## src/rtl/pipe_control_unit.sv

```systemverilog
// Control unit for the five-stage MIPS pipeline: decode, control-bundle pipeline,
// load-use and multiply interlocks, branch/jump flushing and MULTU sequencing.
module pipe_control_unit #(
    parameter int MUL_LATENCY = 32,
    parameter int CNT_W       = 8,
    parameter int REG_W       = 5
) (
    input  logic             clk,
    input  logic             rst,
    input  logic [5:0]       OpCode,
    input  logic [5:0]       Funct,
    input  logic [REG_W-1:0] id_rs,
    input  logic [REG_W-1:0] id_rt,
    input  logic [REG_W-1:0] ex_rt,
    input  logic             branch_taken,
    output logic [3:0]       EX,
    output logic [2:0]       MEM,
    output logic [1:0]       WB,
    output logic             Jump,
    output logic             JumpReg,
    output logic             pc_write,
    output logic             ifid_write,
    output logic             flush_ifid,
    output logic             mul_start,
    output logic             mul_busy,
    output logic             hilo_write,
    output logic             illegal_op
);

    // state | meaning
    // IDLE  | multiplier free, HI/LO valid
    // BUSY  | MULTU in flight, cnt counts down to 1
    localparam logic [0:0] ST_IDLE = 1'b0;
    localparam logic [0:0] ST_BUSY = 1'b1;

    localparam logic [5:0] OP_RTYPE = 6'd0;
    localparam logic [5:0] OP_J     = 6'd2;
    localparam logic [5:0] OP_BEQ   = 6'd4;
    localparam logic [5:0] OP_ANDI  = 6'd12;
    localparam logic [5:0] OP_LW    = 6'd35;
    localparam logic [5:0] OP_SW    = 6'd43;

    localparam logic [5:0] FN_JR    = 6'd8;
    localparam logic [5:0] FN_MFHI  = 6'd16;
    localparam logic [5:0] FN_MFLO  = 6'd18;
    localparam logic [5:0] FN_MULTU = 6'd25;

    logic [3:0]       dec_ex;
    logic [2:0]       dec_mem;
    logic [1:0]       dec_wb;
    logic             op_rtype;
    logic             op_beq;
    logic             op_sw;
    logic             op_multu;
    logic             op_mfhilo;
    logic             stall_lu;
    logic             stall_mul;
    logic             stall;
    logic             mul_go;
    logic [2:0]       idex_mem;
    logic [1:0]       idex_wb;
    logic [1:0]       exmem_wb;
    logic [0:0]       state;
    logic [CNT_W-1:0] cnt;

    always_comb begin
        dec_ex     = 4'b0000;
        dec_mem    = 3'b000;
        dec_wb     = 2'b00;
        Jump       = 1'b0;
        JumpReg    = 1'b0;
        illegal_op = 1'b0;
        op_rtype   = 1'b0;
        op_beq     = 1'b0;
        op_sw      = 1'b0;
        op_multu   = 1'b0;
        op_mfhilo  = 1'b0;
        case (OpCode)
            OP_LW: begin
                dec_ex  = 4'b0001;
                dec_mem = 3'b100;
                dec_wb  = 2'b11;
            end
            OP_SW: begin
                op_sw   = 1'b1;
                dec_ex  = 4'b0001;
                dec_mem = 3'b010;
            end
            OP_BEQ: begin
                op_beq  = 1'b1;
                dec_ex  = 4'b0010;
                dec_mem = 3'b001;
            end
            OP_ANDI: begin
                dec_ex = 4'b0111;
                dec_wb = 2'b10;
            end
            OP_J: begin
                Jump = 1'b1;
            end
            OP_RTYPE: begin
                op_rtype = 1'b1;
                case (Funct)
                    FN_JR: begin
                        Jump    = 1'b1;
                        JumpReg = 1'b1;
                    end
                    FN_MULTU: begin
                        op_multu = 1'b1;
                        dec_ex   = 4'b1100;
                    end
                    FN_MFHI, FN_MFLO: begin
                        op_mfhilo = 1'b1;
                        dec_ex    = 4'b1100;
                        dec_wb    = 2'b10;
                    end
                    default: begin
                        dec_ex = 4'b1100;
                        dec_wb = 2'b10;
                    end
                endcase
            end
            default: illegal_op = 1'b1;
        endcase
    end

    // rt is a source only for R-type, BEQ and SW; for the rest it is the destination
    assign stall_lu  = idex_mem[2] && (ex_rt != '0) &&
                       ((ex_rt == id_rs) || ((ex_rt == id_rt) && (op_rtype || op_beq || op_sw)));
    assign stall_mul = mul_busy && (op_mfhilo || op_multu);
    assign stall     = stall_lu || stall_mul;

    // a taken branch discards everything younger, so any stall is moot
    assign pc_write   = branch_taken || !stall;
    assign ifid_write = branch_taken || !stall;
    assign flush_ifid = branch_taken || (Jump && !stall);
    assign mul_go     = op_multu && !stall && !branch_taken;

    always_ff @(posedge clk) begin
        if (rst) begin
            EX       <= '0;
            idex_mem <= '0;
            idex_wb  <= '0;
            MEM      <= '0;
            exmem_wb <= '0;
            WB       <= '0;
        end else begin
            WB <= exmem_wb;
            if (branch_taken) begin
                EX       <= '0;
                idex_mem <= '0;
                idex_wb  <= '0;
                MEM      <= '0;
                exmem_wb <= '0;
            end else begin
                MEM      <= idex_mem;
                exmem_wb <= idex_wb;
                if (stall) begin
                    EX       <= '0;
                    idex_mem <= '0;
                    idex_wb  <= '0;
                end else begin
                    EX       <= dec_ex;
                    idex_mem <= dec_mem;
                    idex_wb  <= dec_wb;
                end
            end
        end
    end

    always_ff @(posedge clk) begin
        if (rst) begin
            state      <= ST_IDLE;
            cnt        <= '0;
            mul_busy   <= 1'b0;
            mul_start  <= 1'b0;
            hilo_write <= 1'b0;
        end else begin
            mul_start  <= 1'b0;
            hilo_write <= 1'b0;
            case (state)
                ST_IDLE: begin
                    if (mul_go) begin
                        state     <= ST_BUSY;
                        cnt       <= CNT_W'(MUL_LATENCY);
                        mul_start <= 1'b1;
                        mul_busy  <= 1'b1;
                    end
                end
                ST_BUSY: begin
                    if (cnt == CNT_W'(1)) begin
                        state      <= ST_IDLE;
                        cnt        <= '0;
                        mul_busy   <= 1'b0;
                        hilo_write <= 1'b1;
                    end else begin
                        cnt <= cnt - CNT_W'(1);
                    end
                end
                default: begin
                    state    <= ST_IDLE;
                    cnt      <= '0;
                    mul_busy <= 1'b0;
                end
            endcase
        end
    end

endmodule

```

## config.mk

```make
export PLATFORM = ihp-sg13g2
export DESIGN_NAME = pipe_control_unit
export DESIGN_NICKNAME = d
export VERILOG_FILES = /design/src/rtl/pipe_control_unit.sv
export SDC_FILE = /design/constraint.sdc
export NUM_CORES = 1
export LEC_CHECK = 0
export BUFFER_PORTS_ARGS = -buffer_cell sg13g2_buf_2
export CORE_MARGIN = 20
export CORE_UTILIZATION = 47
export DETAILED_ROUTE_END_ITERATION = 10
export PLACE_DENSITY_LB_ADDON = 0.15
export SLEW_MARGIN = 20
export SYNTH_ARGS = -nofsm -noshare
export SYNTH_HDL_FRONTEND = slang
export SYNTH_SLANG_ARGS = --single-unit
```

## constraint.sdc

```tcl
create_clock -name clk -period 1.4 [get_ports clk]
set_clock_uncertainty 0.2 [all_clocks]
set_input_delay 0.28 -clock clk [delete_from_list [all_inputs] [get_ports clk]]
set_output_delay 0.28 -clock clk [all_outputs]
set_load 0.01 [all_outputs]
```

## ihp-sg13g2_excerpts/config.mk

```make
# Some lines of ihp-sg13g2/config.mk
# The design's config.mk overrides what is set with ?=.
export DONT_USE_CELLS += \
sg13g2_lgcp_1 \
sg13g2_sighold \
sg13g2_slgcp_1 \
sg13g2_dfrbp_2
export CORE_MARGIN ?= 17.5
export PLACE_DENSITY ?= 0.65
export MIN_ROUTING_LAYER    ?= Metal2
export MAX_ROUTING_LAYER    ?= Metal5
```

## ihp-sg13g2_excerpts/tech.lef

```lef
# Some lines of ihp-sg13g2/lef/sg13g2_tech.lef
LAYER Metal2
  TYPE ROUTING ;
  DIRECTION VERTICAL ;
  PITCH 0.48 ;
  WIDTH 0.20 ;
END Metal2
LAYER Metal3
  TYPE ROUTING ;
  DIRECTION HORIZONTAL ;
  PITCH 0.42 ;
  WIDTH 0.20 ;
END Metal3
LAYER Metal4
  TYPE ROUTING ;
  DIRECTION VERTICAL ;
  PITCH 0.48 ;
  WIDTH 0.20 ;
END Metal4
LAYER Metal5
  TYPE ROUTING ;
  DIRECTION HORIZONTAL ;
  PITCH 0.42 ;
  WIDTH 0.20 ;
END Metal5
# Some lines of ihp-sg13g2/lef/sg13g2_stdcell.lef
SITE CoreSite
  CLASS CORE ;
  SIZE 0.48 BY 3.78 ;
END CoreSite
```

## ihp-sg13g2_excerpts/setRC.tcl

```tcl
# Some lines of ihp-sg13g2/setRC.tcl
# Resistance in kohm and capacitance in pF, per um of wire. Final timing uses extracted values instead.
set_layer_rc -layer Metal2 -resistance 2.53519E-03 -capacitance 1.69121E-04
set_layer_rc -layer Metal3 -resistance 1.54329E-03 -capacitance 1.82832E-04
set_layer_rc -layer Metal4 -resistance 6.31424E-04 -capacitance 1.66454E-04
set_layer_rc -layer Metal5 -resistance 6.84051E-04 -capacitance 8.57431E-05
set_wire_rc -signal -resistance 2.07259E-03 -capacitance 1.73072E-04
set_wire_rc -clock -resistance 2.48603E-03 -capacitance 1.44812E-04
```

## ihp-sg13g2_excerpts/cells.lib

```liberty
/* Excerpt of the cell library that the flow read, with its values unchanged. Cells: for some kinds
   of gate, the type with the most total area after synthesis. Some cells of the worst setup path
   after layout are included. Some of that path's arcs have their delay table, with only the index
   points near the path's slews and loads. Other cells, attributes and tables are omitted. */
/* ihp-sg13g2/lib/sg13g2_stdcell_typ_1p20V_25C.lib */
library (sg13g2_stdcell_typ_1p20V_25C) {
  delay_model : table_lookup;
  capacitive_load_unit (1,pf);
  leakage_power_unit : "1pW";
  time_unit : "1ns";
  voltage_unit : "1V";
  input_threshold_pct_fall : 50;
  input_threshold_pct_rise : 50;
  nom_temperature : 25;
  nom_voltage : 1.2;
  output_threshold_pct_fall : 50;
  output_threshold_pct_rise : 50;
  slew_lower_threshold_pct_fall : 20;
  slew_lower_threshold_pct_rise : 20;
  slew_upper_threshold_pct_fall : 80;
  slew_upper_threshold_pct_rise : 80;
  operating_conditions (sg13g2_stdcell_typ_1p20V_25C) {
    process : 1;
    temperature : 25;
    voltage : 1.2;
  }
  lu_table_template (TIMING_DELAY_7x7ds1) {
    variable_1 : input_net_transition;
    variable_2 : total_output_net_capacitance;
  }
  cell (sg13g2_and2_1) {
    area : 9.072;
    cell_leakage_power : 137.61;
    pin (X) {
      direction : "output";
      function : "(A*B)";
    }
    pin (A) {
      direction : "input";
      capacitance : 0.00254256;
    }
    pin (B) {
      direction : "input";
      capacitance : 0.00253612;
    }
  }
  cell (sg13g2_buf_16) {
    area : 45.36;
    pin (X) {
      direction : "output";
      function : "A";
      timing () {
        related_pin : "A";
        timing_sense : positive_unate;
        timing_type : combinational;
        cell_fall (TIMING_DELAY_7x7ds1) {
          index_1 ("0.0186, 0.0966, 0.174");
          index_2 ("0.001, 0.3744");
          values ( \
            "0.0631229, 0.12956", \
            "0.100157, 0.167888", \
            "0.124746, 0.194519" \
          );
        }
      }
    }
    pin (A) {
      direction : "input";
      capacitance : 0.0170499;
    }
  }
  cell (sg13g2_buf_2) {
    area : 9.072;
    pin (X) {
      direction : "output";
      function : "A";
      timing () {
        related_pin : "A";
        timing_sense : positive_unate;
        timing_type : combinational;
        cell_fall (TIMING_DELAY_7x7ds1) {
          index_1 ("0.0186, 0.0966, 0.174");
          index_2 ("0.001, 0.0468");
          values ( \
            "0.0610477, 0.122568", \
            "0.0973287, 0.160149", \
            "0.121182, 0.185907" \
          );
        }
      }
    }
    pin (A) {
      direction : "input";
      capacitance : 0.00261926;
    }
  }
  cell (sg13g2_dfrbpq_1) {
    area : 48.9888;
    cell_leakage_power : 510.516;
    pin (Q) {
      direction : "output";
      function : "IQ";
    }
    pin (CLK) {
      direction : "input";
      capacitance : 0.00276968;
    }
    pin (D) {
      direction : "input";
      capacitance : 0.00141962;
    }
    pin (RESET_B) {
      direction : "input";
      capacitance : 0.00508666;
    }
    ff (IQ,IQN) {
      clear : "RESET_B'";
      clocked_on : "CLK";
      next_state : "D";
    }
  }
  cell (sg13g2_nand2_2) {
    area : 10.8864;
    pin (Y) {
      direction : "output";
      function : "!(A*B)";
      timing () {
        related_pin : "A";
        timing_sense : negative_unate;
        timing_type : combinational;
        cell_fall (TIMING_DELAY_7x7ds1) {
          index_1 ("0.174, 0.3294");
          index_2 ("0.001, 0.0468");
          values ( \
            "0.0604594, 0.205843", \
            "0.0763355, 0.262417" \
          );
        }
      }
    }
    pin (A) {
      direction : "input";
      capacitance : 0.00559162;
    }
    pin (B) {
      direction : "input";
      capacitance : 0.00571313;
    }
  }
  cell (sg13g2_nor2_1) {
    area : 7.2576;
    cell_leakage_power : 82.9235;
    pin (Y) {
      direction : "output";
      function : "!(A+B)";
    }
    pin (A) {
      direction : "input";
      capacitance : 0.00304068;
    }
    pin (B) {
      direction : "input";
      capacitance : 0.00291906;
    }
  }
  cell (sg13g2_nor4_2) {
    area : 21.7728;
    pin (Y) {
      direction : "output";
      function : "!(A+B+C+D)";
      timing () {
        related_pin : "B";
        timing_sense : negative_unate;
        timing_type : combinational;
        cell_rise (TIMING_DELAY_7x7ds1) {
          index_1 ("0.0186, 0.0966");
          index_2 ("0.001, 0.0468");
          values ( \
            "0.106402, 0.381209", \
            "0.131772, 0.407908" \
          );
        }
      }
    }
    pin (A) {
      direction : "input";
      capacitance : 0.00575888;
    }
    pin (B) {
      direction : "input";
      capacitance : 0.00571716;
    }
    pin (C) {
      direction : "input";
      capacitance : 0.00567206;
    }
    pin (D) {
      direction : "input";
      capacitance : 0.00553397;
    }
  }
  cell (sg13g2_or2_1) {
    area : 9.072;
    pin (X) {
      direction : "output";
      function : "(A+B)";
      timing () {
        related_pin : "B";
        timing_sense : positive_unate;
        timing_type : combinational;
        cell_fall (TIMING_DELAY_7x7ds1) {
          index_1 ("0.0186, 0.0966");
          index_2 ("0.001, 0.0234, 0.039");
          values ( \
            "0.0860163, 0.150795, 0.186651", \
            "0.117977, 0.183621, 0.219802" \
          );
        }
      }
    }
    pin (A) {
      direction : "input";
      capacitance : 0.00246875;
    }
    pin (B) {
      direction : "input";
      capacitance : 0.00229712;
    }
  }
  cell (sg13g2_or4_1) {
    area : 14.5152;
    cell_leakage_power : 124.109;
    pin (X) {
      direction : "output";
      function : "(A+B+C+D)";
    }
    pin (A) {
      direction : "input";
      capacitance : 0.00258785;
    }
    pin (B) {
      direction : "input";
      capacitance : 0.00249715;
    }
    pin (C) {
      direction : "input";
      capacitance : 0.00246439;
    }
    pin (D) {
      direction : "input";
      capacitance : 0.00238229;
    }
  }
  cell (sg13g2_xnor2_1) {
    area : 14.5152;
    cell_leakage_power : 194.767;
    pin (Y) {
      direction : "output";
      function : "!(A^B)";
    }
    pin (A) {
      direction : "input";
      capacitance : 0.00562179;
    }
    pin (B) {
      direction : "input";
      capacitance : 0.00508831;
    }
  }
}
```

# [Yosys cells after proc, flatten, opt, wreduce, memory -nomap -nowiden]
# Cells that the tools add are included.
[totals] register_bits=28 in_bits=30 output_inout_bits=18 word_cells=80
[classes] n_addsub=1 eq_ne=14 n_mux=26 bitwise_logic=1 reduce_logical=27
[op_table] cell="6-bit by 5-bit == test with 1-bit output (second input constant)" count=3
[op_table] cell="8-bit 2-to-1 mux" count=2
[op_table] cell="4-bit one-hot mux with 4 select lines" count=1
[op_table] cell="8-bit one-hot mux with 2 select lines" count=1
[op_table] cell="1-bit 2-to-1 mux" count=15
[op_table] cell="6-bit by 4-bit == test with 1-bit output (second input constant)" count=2
[op_table] cell="6-bit == test (second input constant)" count=2
[op_table] cell="2-bit OR reduction" count=6
[op_table] cell="5-bit == test" count=2
[op_table] cell="3-bit one-hot mux with 3 select lines" count=1
[op_table] cell="8-bit by 1-bit == test with 1-bit output (second input constant)" count=1
[op_table] cell="8-bit by 1-bit subtractor with 8-bit output (second input constant)" count=1
[op_table] cell="1-bit logical AND" count=7
[op_table] cell="1-bit logical OR" count=7
[op_table] cell="6-bit by 2-bit == test with 1-bit output (second input constant)" count=1
[op_table] cell="6-bit by 3-bit == test with 1-bit output (second input constant)" count=1
[op_table] cell="6-bit zero test" count=1
[op_table] cell="1-bit one-hot mux with 2 select lines" count=3
[op_table] cell="2-bit one-hot mux with 3 select lines" count=1
[op_table] cell="6-bit OR reduction" count=1
[op_table] cell="5-bit nonzero test" count=1
[op_table] cell="4-bit 2-to-1 mux" count=1
[op_table] cell="3-bit OR reduction" count=1
[op_table] cell="1-bit zero test" count=2
[op_table] cell="5 further kinds" count=5

# [Logic depth before layout (Yosys ltp)]
[logic_depth] ltp_word=13 mapped_depth=7 ltp_nobuf=6

# [Worst setup path before layout]
# OpenSTA, ideal clock, no wires.
[synth_timing] path_kind="input -> output" start="in ex_rt[4]" end="out pc_write" t_arrival_ps=1104 t_required_ps=920 setup_slack_ps=-184 path_stages=7 n_path_buf=1 path_cell_list="or4_1 -> o21ai_1 -> nor4_1 -> a21oi_2 -> nor2b_1 -> or2_1 -> buf_1"
[synth_between] elab_chain_cells=7 elab_cells_between_ends=10 cone_classes="eq/ne: 2; reduce/logical: 8"
[synth_lines] element="start, declared" line="14" source="input logic [REG_W-1:0] ex_rt,"
[synth_lines] element="5-bit == test" line="129" source="((ex_rt == id_rs) || ((ex_rt == id_rt) && (op_rtype || op_beq || op_sw)));"
[synth_lines] element="1-bit logical AND" line="129"
[synth_lines] element="1-bit logical OR" line="129"
[synth_lines] element="1-bit logical AND (*)" line="128" source="assign stall_lu = idex_mem[2] && (ex_rt != '0) &&"
[synth_lines] element="1-bit logical OR (*)" line="131" source="assign stall = stall_lu || stall_mul;"
[synth_lines] element="1-bit zero test (*)"
[synth_lines] element="1-bit logical OR (*)"
[synth_lines] element="end, declared" line="21" source="output logic pc_write,"
# Every way passes the cells marked *; elsewhere a longest branch is shown, timed or not.

# [Final worst setup path]
[layout_timing] start="in OpCode[0]" end="out pc_write"
[layout_between] elab_chain_cells=10 elab_cells_between_ends=18 cone_classes="eq/ne: 2; mux: 5; reduce/logical: 11"
[layout_lines] element="start, declared" line="10" source="input logic [5:0] OpCode,"
[layout_lines] element="6-bit by 3-bit == test with 1-bit output or 6-bit zero test (tied branches)" line="78" source="case (OpCode)"
[layout_lines] element="1-bit 2-to-1 mux" line="78"
[layout_lines] element="1-bit logical OR (2 in series)" line="129"
[layout_lines] element="1-bit logical AND" line="129"
[layout_lines] element="1-bit logical OR" line="129"
[layout_lines] element="1-bit logical AND" line="128"
[layout_lines] element="1-bit logical OR (*)" line="131"
[layout_lines] element="1-bit zero test (*)" line="134" source="assign pc_write = branch_taken || !stall;"
[layout_lines] element="1-bit logical OR (*)" line="134"
# Marked as above.

# [The excerpt's cells in the synthesized netlist]
[synth_cells_by_type] cell_type="dfrbpq_1" count=28 total_area_um2=1371.7
[synth_cells_by_type] cell_type="nor2_1" count=20 total_area_um2=145.2
[synth_cells_by_type] cell_type="xnor2_1" count=9 total_area_um2=130.6
[synth_cells_by_type] cell_type="and2_1" count=10 total_area_um2=90.7
[synth_cells_by_type] cell_type="or4_1" count=5 total_area_um2=72.6
[synth_cells_by_type] cell_type="nor4_2" count=2 total_area_um2=43.5
[synth_cells_by_type] cell_type="or2_1" count=2 total_area_um2=18.1
[synth_cells_by_type] cell_type="nand2_2" count=1 total_area_um2=10.9
[synth_cells_by_type] cell_type="buf_2" count=1 total_area_um2=9.1
[synth_cells_by_type] cell_type="other types (23)" count=78 total_area_um2=816.4
[synth_cells_by_type] cell_type="total" count=156 total_area_um2=2708.9

# [Cell delays on the worst setup path of the routed design]
# Loads are pin plus wire capacitance. Wire resistance can move a delay away from a plain table lookup.
[layout_launch] path_kind="input -> output" port_arrival_ns=0.2800
[layout_path_arcs] cell_type="buf_16" arc="A to X" edges="fall to fall" input_wire_delay_ns=0.0004 in_slew_ns=0.0007 fanout=5 load_pF=0.0338 arc_delay_ns=0.0604
[layout_path_arcs] cell_type="nor4_2" arc="A to Y" edges="fall to rise" input_wire_delay_ns=0.0004 in_slew_ns=0.0215 fanout=2 load_pF=0.0208 arc_delay_ns=0.2307
[layout_path_arcs] cell_type="nand2_2" arc="A to Y" edges="rise to fall" input_wire_delay_ns=0.0005 in_slew_ns=0.2252 fanout=2 load_pF=0.0166 arc_delay_ns=0.1194
[layout_path_arcs] cell_type="nor4_2" arc="B to Y" edges="fall to rise" input_wire_delay_ns=0.0004 in_slew_ns=0.0910 fanout=2 load_pF=0.0111 arc_delay_ns=0.1905
[layout_path_arcs] cell_type="nor2b_2" arc="A to Y" edges="rise to fall" input_wire_delay_ns=0.0001 in_slew_ns=0.1528 fanout=2 load_pF=0.0073 arc_delay_ns=0.0605
[layout_path_arcs] cell_type="or2_1" arc="B to X" edges="fall to fall" input_wire_delay_ns=0.0001 in_slew_ns=0.0413 fanout=2 load_pF=0.0101 arc_delay_ns=0.1218
[layout_path_arcs] cell_type="buf_2" arc="A to X" edges="fall to fall" input_wire_delay_ns=0.0001 in_slew_ns=0.0475 fanout=1 load_pF=0.0184 arc_delay_ns=0.0979
[layout_capture] t_arrival_ns=1.1636 t_required_ns=0.9200 setup_slack_ns=-0.2436

==> flow_summary.json <==
{
  "status": "complete, but fails checks",
  "violations": "negative setup slack",
  "required_ns": 0.92,
  "coreArea_sq_um": 5410,
  "crit_fanout": 5,
  "maxSlewHeadroom_pct": 91.0,
  "rows": 19,
  "period_minus_slack_ns": 1.64,
  "power.net_switching_mw": 0.220,
  "leakage_nw": 116,
  "via_per_inst": 5.36,
  "post_dp_cell_area_sq_um": 3570,
  "criticalPathCategory": "primary input to primary output",
  "synth.largest_area_cell": "dfrbpq_1",
  "drtPass1Iterations": 4,
  "clock-sinks": 28,
  "crit_chain": "buf_16 > nor4_2 > nand2_2 > nor4_2 > nor2b_2 > or2_1 > buf_2",
  "remaining_drc_errors": 0,
  "final_nets": 310,
  "clkLatencyLatePin_ns": 0.19,
  "synth_area_leaders": "dfrbpq_1 51%, nor2_1 5.4%, xnor2_1 4.8%, nor3_2 4.2%, and2_1 3.3%",
  "ys_warn_count": 1,
  "worstMarginPinSlew_ns": 0.225,
  "n_antenna_cell": 0,
  "drt-initial-drc-count": 89,
  "final_hold_viol_count": 0,
  "critPathArrivalTime_ns": 1.16,
  "maxCapViolations": 0,
  "crit_top_cell": "nor4_2",
  "area.growth.synth_to_final_pct": 54.1,
  "wl_per_cell_um": 22.8,
  "grt_usage_pct": 5.99,
  "max_freq_ghz": 0.608,
  "combPwrFrac_pct": 11.2,
  "taps": 0,
  "swShare_pct": 14.4,
  "power_density_nw_per_um2": 366,
  "crit_slowest_cell": "nor4_2",
  "io_pins": 48,
  "synth_cell_type_count": 32,
  "io_buffers": 47,
  "final_layout_size_suffix_gt1_share_pct": 33.1,
  "numCtsBuffers": 5,
  "ys_seq_area_share_pct": 50.6,
  "grt_pass1_wl_um": 9010,
  "start_kind": "primary input",
  "via_count": 1491,
  "die-area_sq_um": 13400,
  "clk_pin_slew_ns": 0.04,
  "grt_max_degree": 9,
  "cts_hold_buffers": 0,
  "syn-instance-count": 156,
  "synth_area_per_cell_sq_um": 17.4,
  "finalWorstSetupSlack_ns": -0.244,
  "endpoint_kind": "primary output",
  "synthFlopType": "dfrbpq_1",
  "pre_cts_slack_ns": -0.273,
  "synth.cell_area_sq_um": 2710,
  "fp.dieW_um": 116,
  "antenna_found_initial": 0,
  "fin_area_sq_um": 4170,
  "cts-root-buf": "buf_4",
  "synth_top_area_share_pct": 50.6,
  "setup_viol": 22,
  "ir_drop_mv": 2.41,
  "max_stage_delay_ns": 0.23,
  "die_y_um": 116,
  "hp-class": "flip-flop to flip-flop",
  "gp_congestion": 0.586,
  "rsz0062_at_grt": "true",
  "seqPwrFrac_pct": 70.6,
  "grt_pass1_vias": 1412,
  "tritoncts": "built",
  "htree_levels": 2,
  "fin_crit_sh_pct": 117,
  "p_int_mw": 1.31,
  "drt_wl_total_um": 6330,
  "finalMaxSlewViolations": 0,
  "start_util_pct": 50.1,
  "clockPowerShare_pct": 18.2,
  "dp.final_hpwl_um": 4640,
  "grt_overflow": 0,
  "drv_fanout": 0,
  "ant_nets": 0,
  "cts_buffer_depth": 2,
  "synth_seq_cells": 28
}
==> timing repair <==
action | in CTS | in global routing
pin swaps | 8 | 17
setup endpoints to repair | 16 | 22
setup buffers | 5 | 10
gates resized for setup | 23 | 25
==> state kept, by name, summed over array words and instances, names as in the netlist <==
name        count
cnt             8
EX              4
MEM             3
idex_mem        3
WB              2
exmem_wb        2
idex_wb         2
hilo_write      1
mul_busy        1
mul_start       1
state           1
==> synthesized netlist by cell type, types with 5 or more instances <==
cell	instances
a21o_1	5
a21oi_1	7
and2_1	10
dfrbpq_1	28
nand2_1	7
nand3_1	5
nor2_1	20
nor2b_1	9
nor3_1	5
nor3_2	7
or4_1	5
xnor2_1	9
==> power by group through the flow <==
stage / combinational (mW) / clock [mW] / sequential (mW)
after floorplan: 0.0485 / 0 / 1.10
after global placement: 0.110 / 0 / 1.10
after detailed placement: 0.114 / 0 / 1.10
after CTS: 0.145 / 0.294 / 1.08
after global routing: 0.184 / 0.317 / 1.08
final: 0.171 / 0.278 / 1.08
==> per-stage QoR <==
stage	setup TNS, ns	utilization [%]	total power [mW]	std cells	hold slack [ns]
3_5_place_dp	-4.86	65.9	1.21	262	0.0493
4_1_cts	-0.688	72.3	1.52	269	0.0623
5_1_grt	-3.39	77.1	1.58	278	0.0651
3_3_place_gp	-3.83	65.9	1.20	262	0.0466
6_report	-1.84	77.1	1.53	278	0.0610
2_1_floorplan	-0.369	-	1.14	183	0.0440
==> cell usage in the layout, fill, tap and decap left out, types with 7 or more instances in the layout <==
cell type | netlist | routed
dfrbpq_1 | 28 | 28
buf_16 | 0 | 7
nor3_2 | 7 | 9
xnor2_1 | 9 | 9
buf_8 | 0 | 7
buf_1 | 2 | 36
nor2_1 | 20 | 16
buf_2 | 1 | 44
tiehi | 1 | 28
and2_1 | 10 | 10
==> path summary, 6_finish.rpt <==
check	startpoint	to	slack, ns	cells after the start
worst min-delay path	idex_mem[1]	MEM[1]	0.06	1
worst max-delay path	OpCode[0]	pc_write	-0.24	7
worst max register to register	cnt[1]	mul_busy	0.10	5
worst min register to register	idex_mem[1]	MEM[1]	0.06	1
==> kinds of logic after synthesis <==
group	synth area share, %
AND/OR/NAND/NOR	31.9
flip-flops	50.6
AO/OA/AOI/OAI	8.57
XOR/XNOR	6.43
buffers and inverters	2.21
other	0.268
==> area by class of cell <==
cell class                      instances  area [sq um]
Sequential cell                        28          1370
Inverter                                4          21.8
Timing Repair Buffer                   94          1140
Tie cell                               28           203
Multi-Input combinational cell        119          1360
Fill cell                             199          1240
Clock buffer                            5          72.6
==> worst max-delay path: cells and delay by family <==
kind	cells	cell delay, ns
and+or+nand+nor	5	0.72
buffers and inverters	2	0.16
==> layer usage <==
layer   vias to the layer above  routed length [um]  global-route usage (%)
Metal5                        -                   0                       0
Metal4                        0                 307                       0
Metal3                       45                2400                    8.05
Metal2                      659                3630                    17.1
Metal1                      787                   -                       -
No activity file was read; power rests on OpenSTA's default activity.
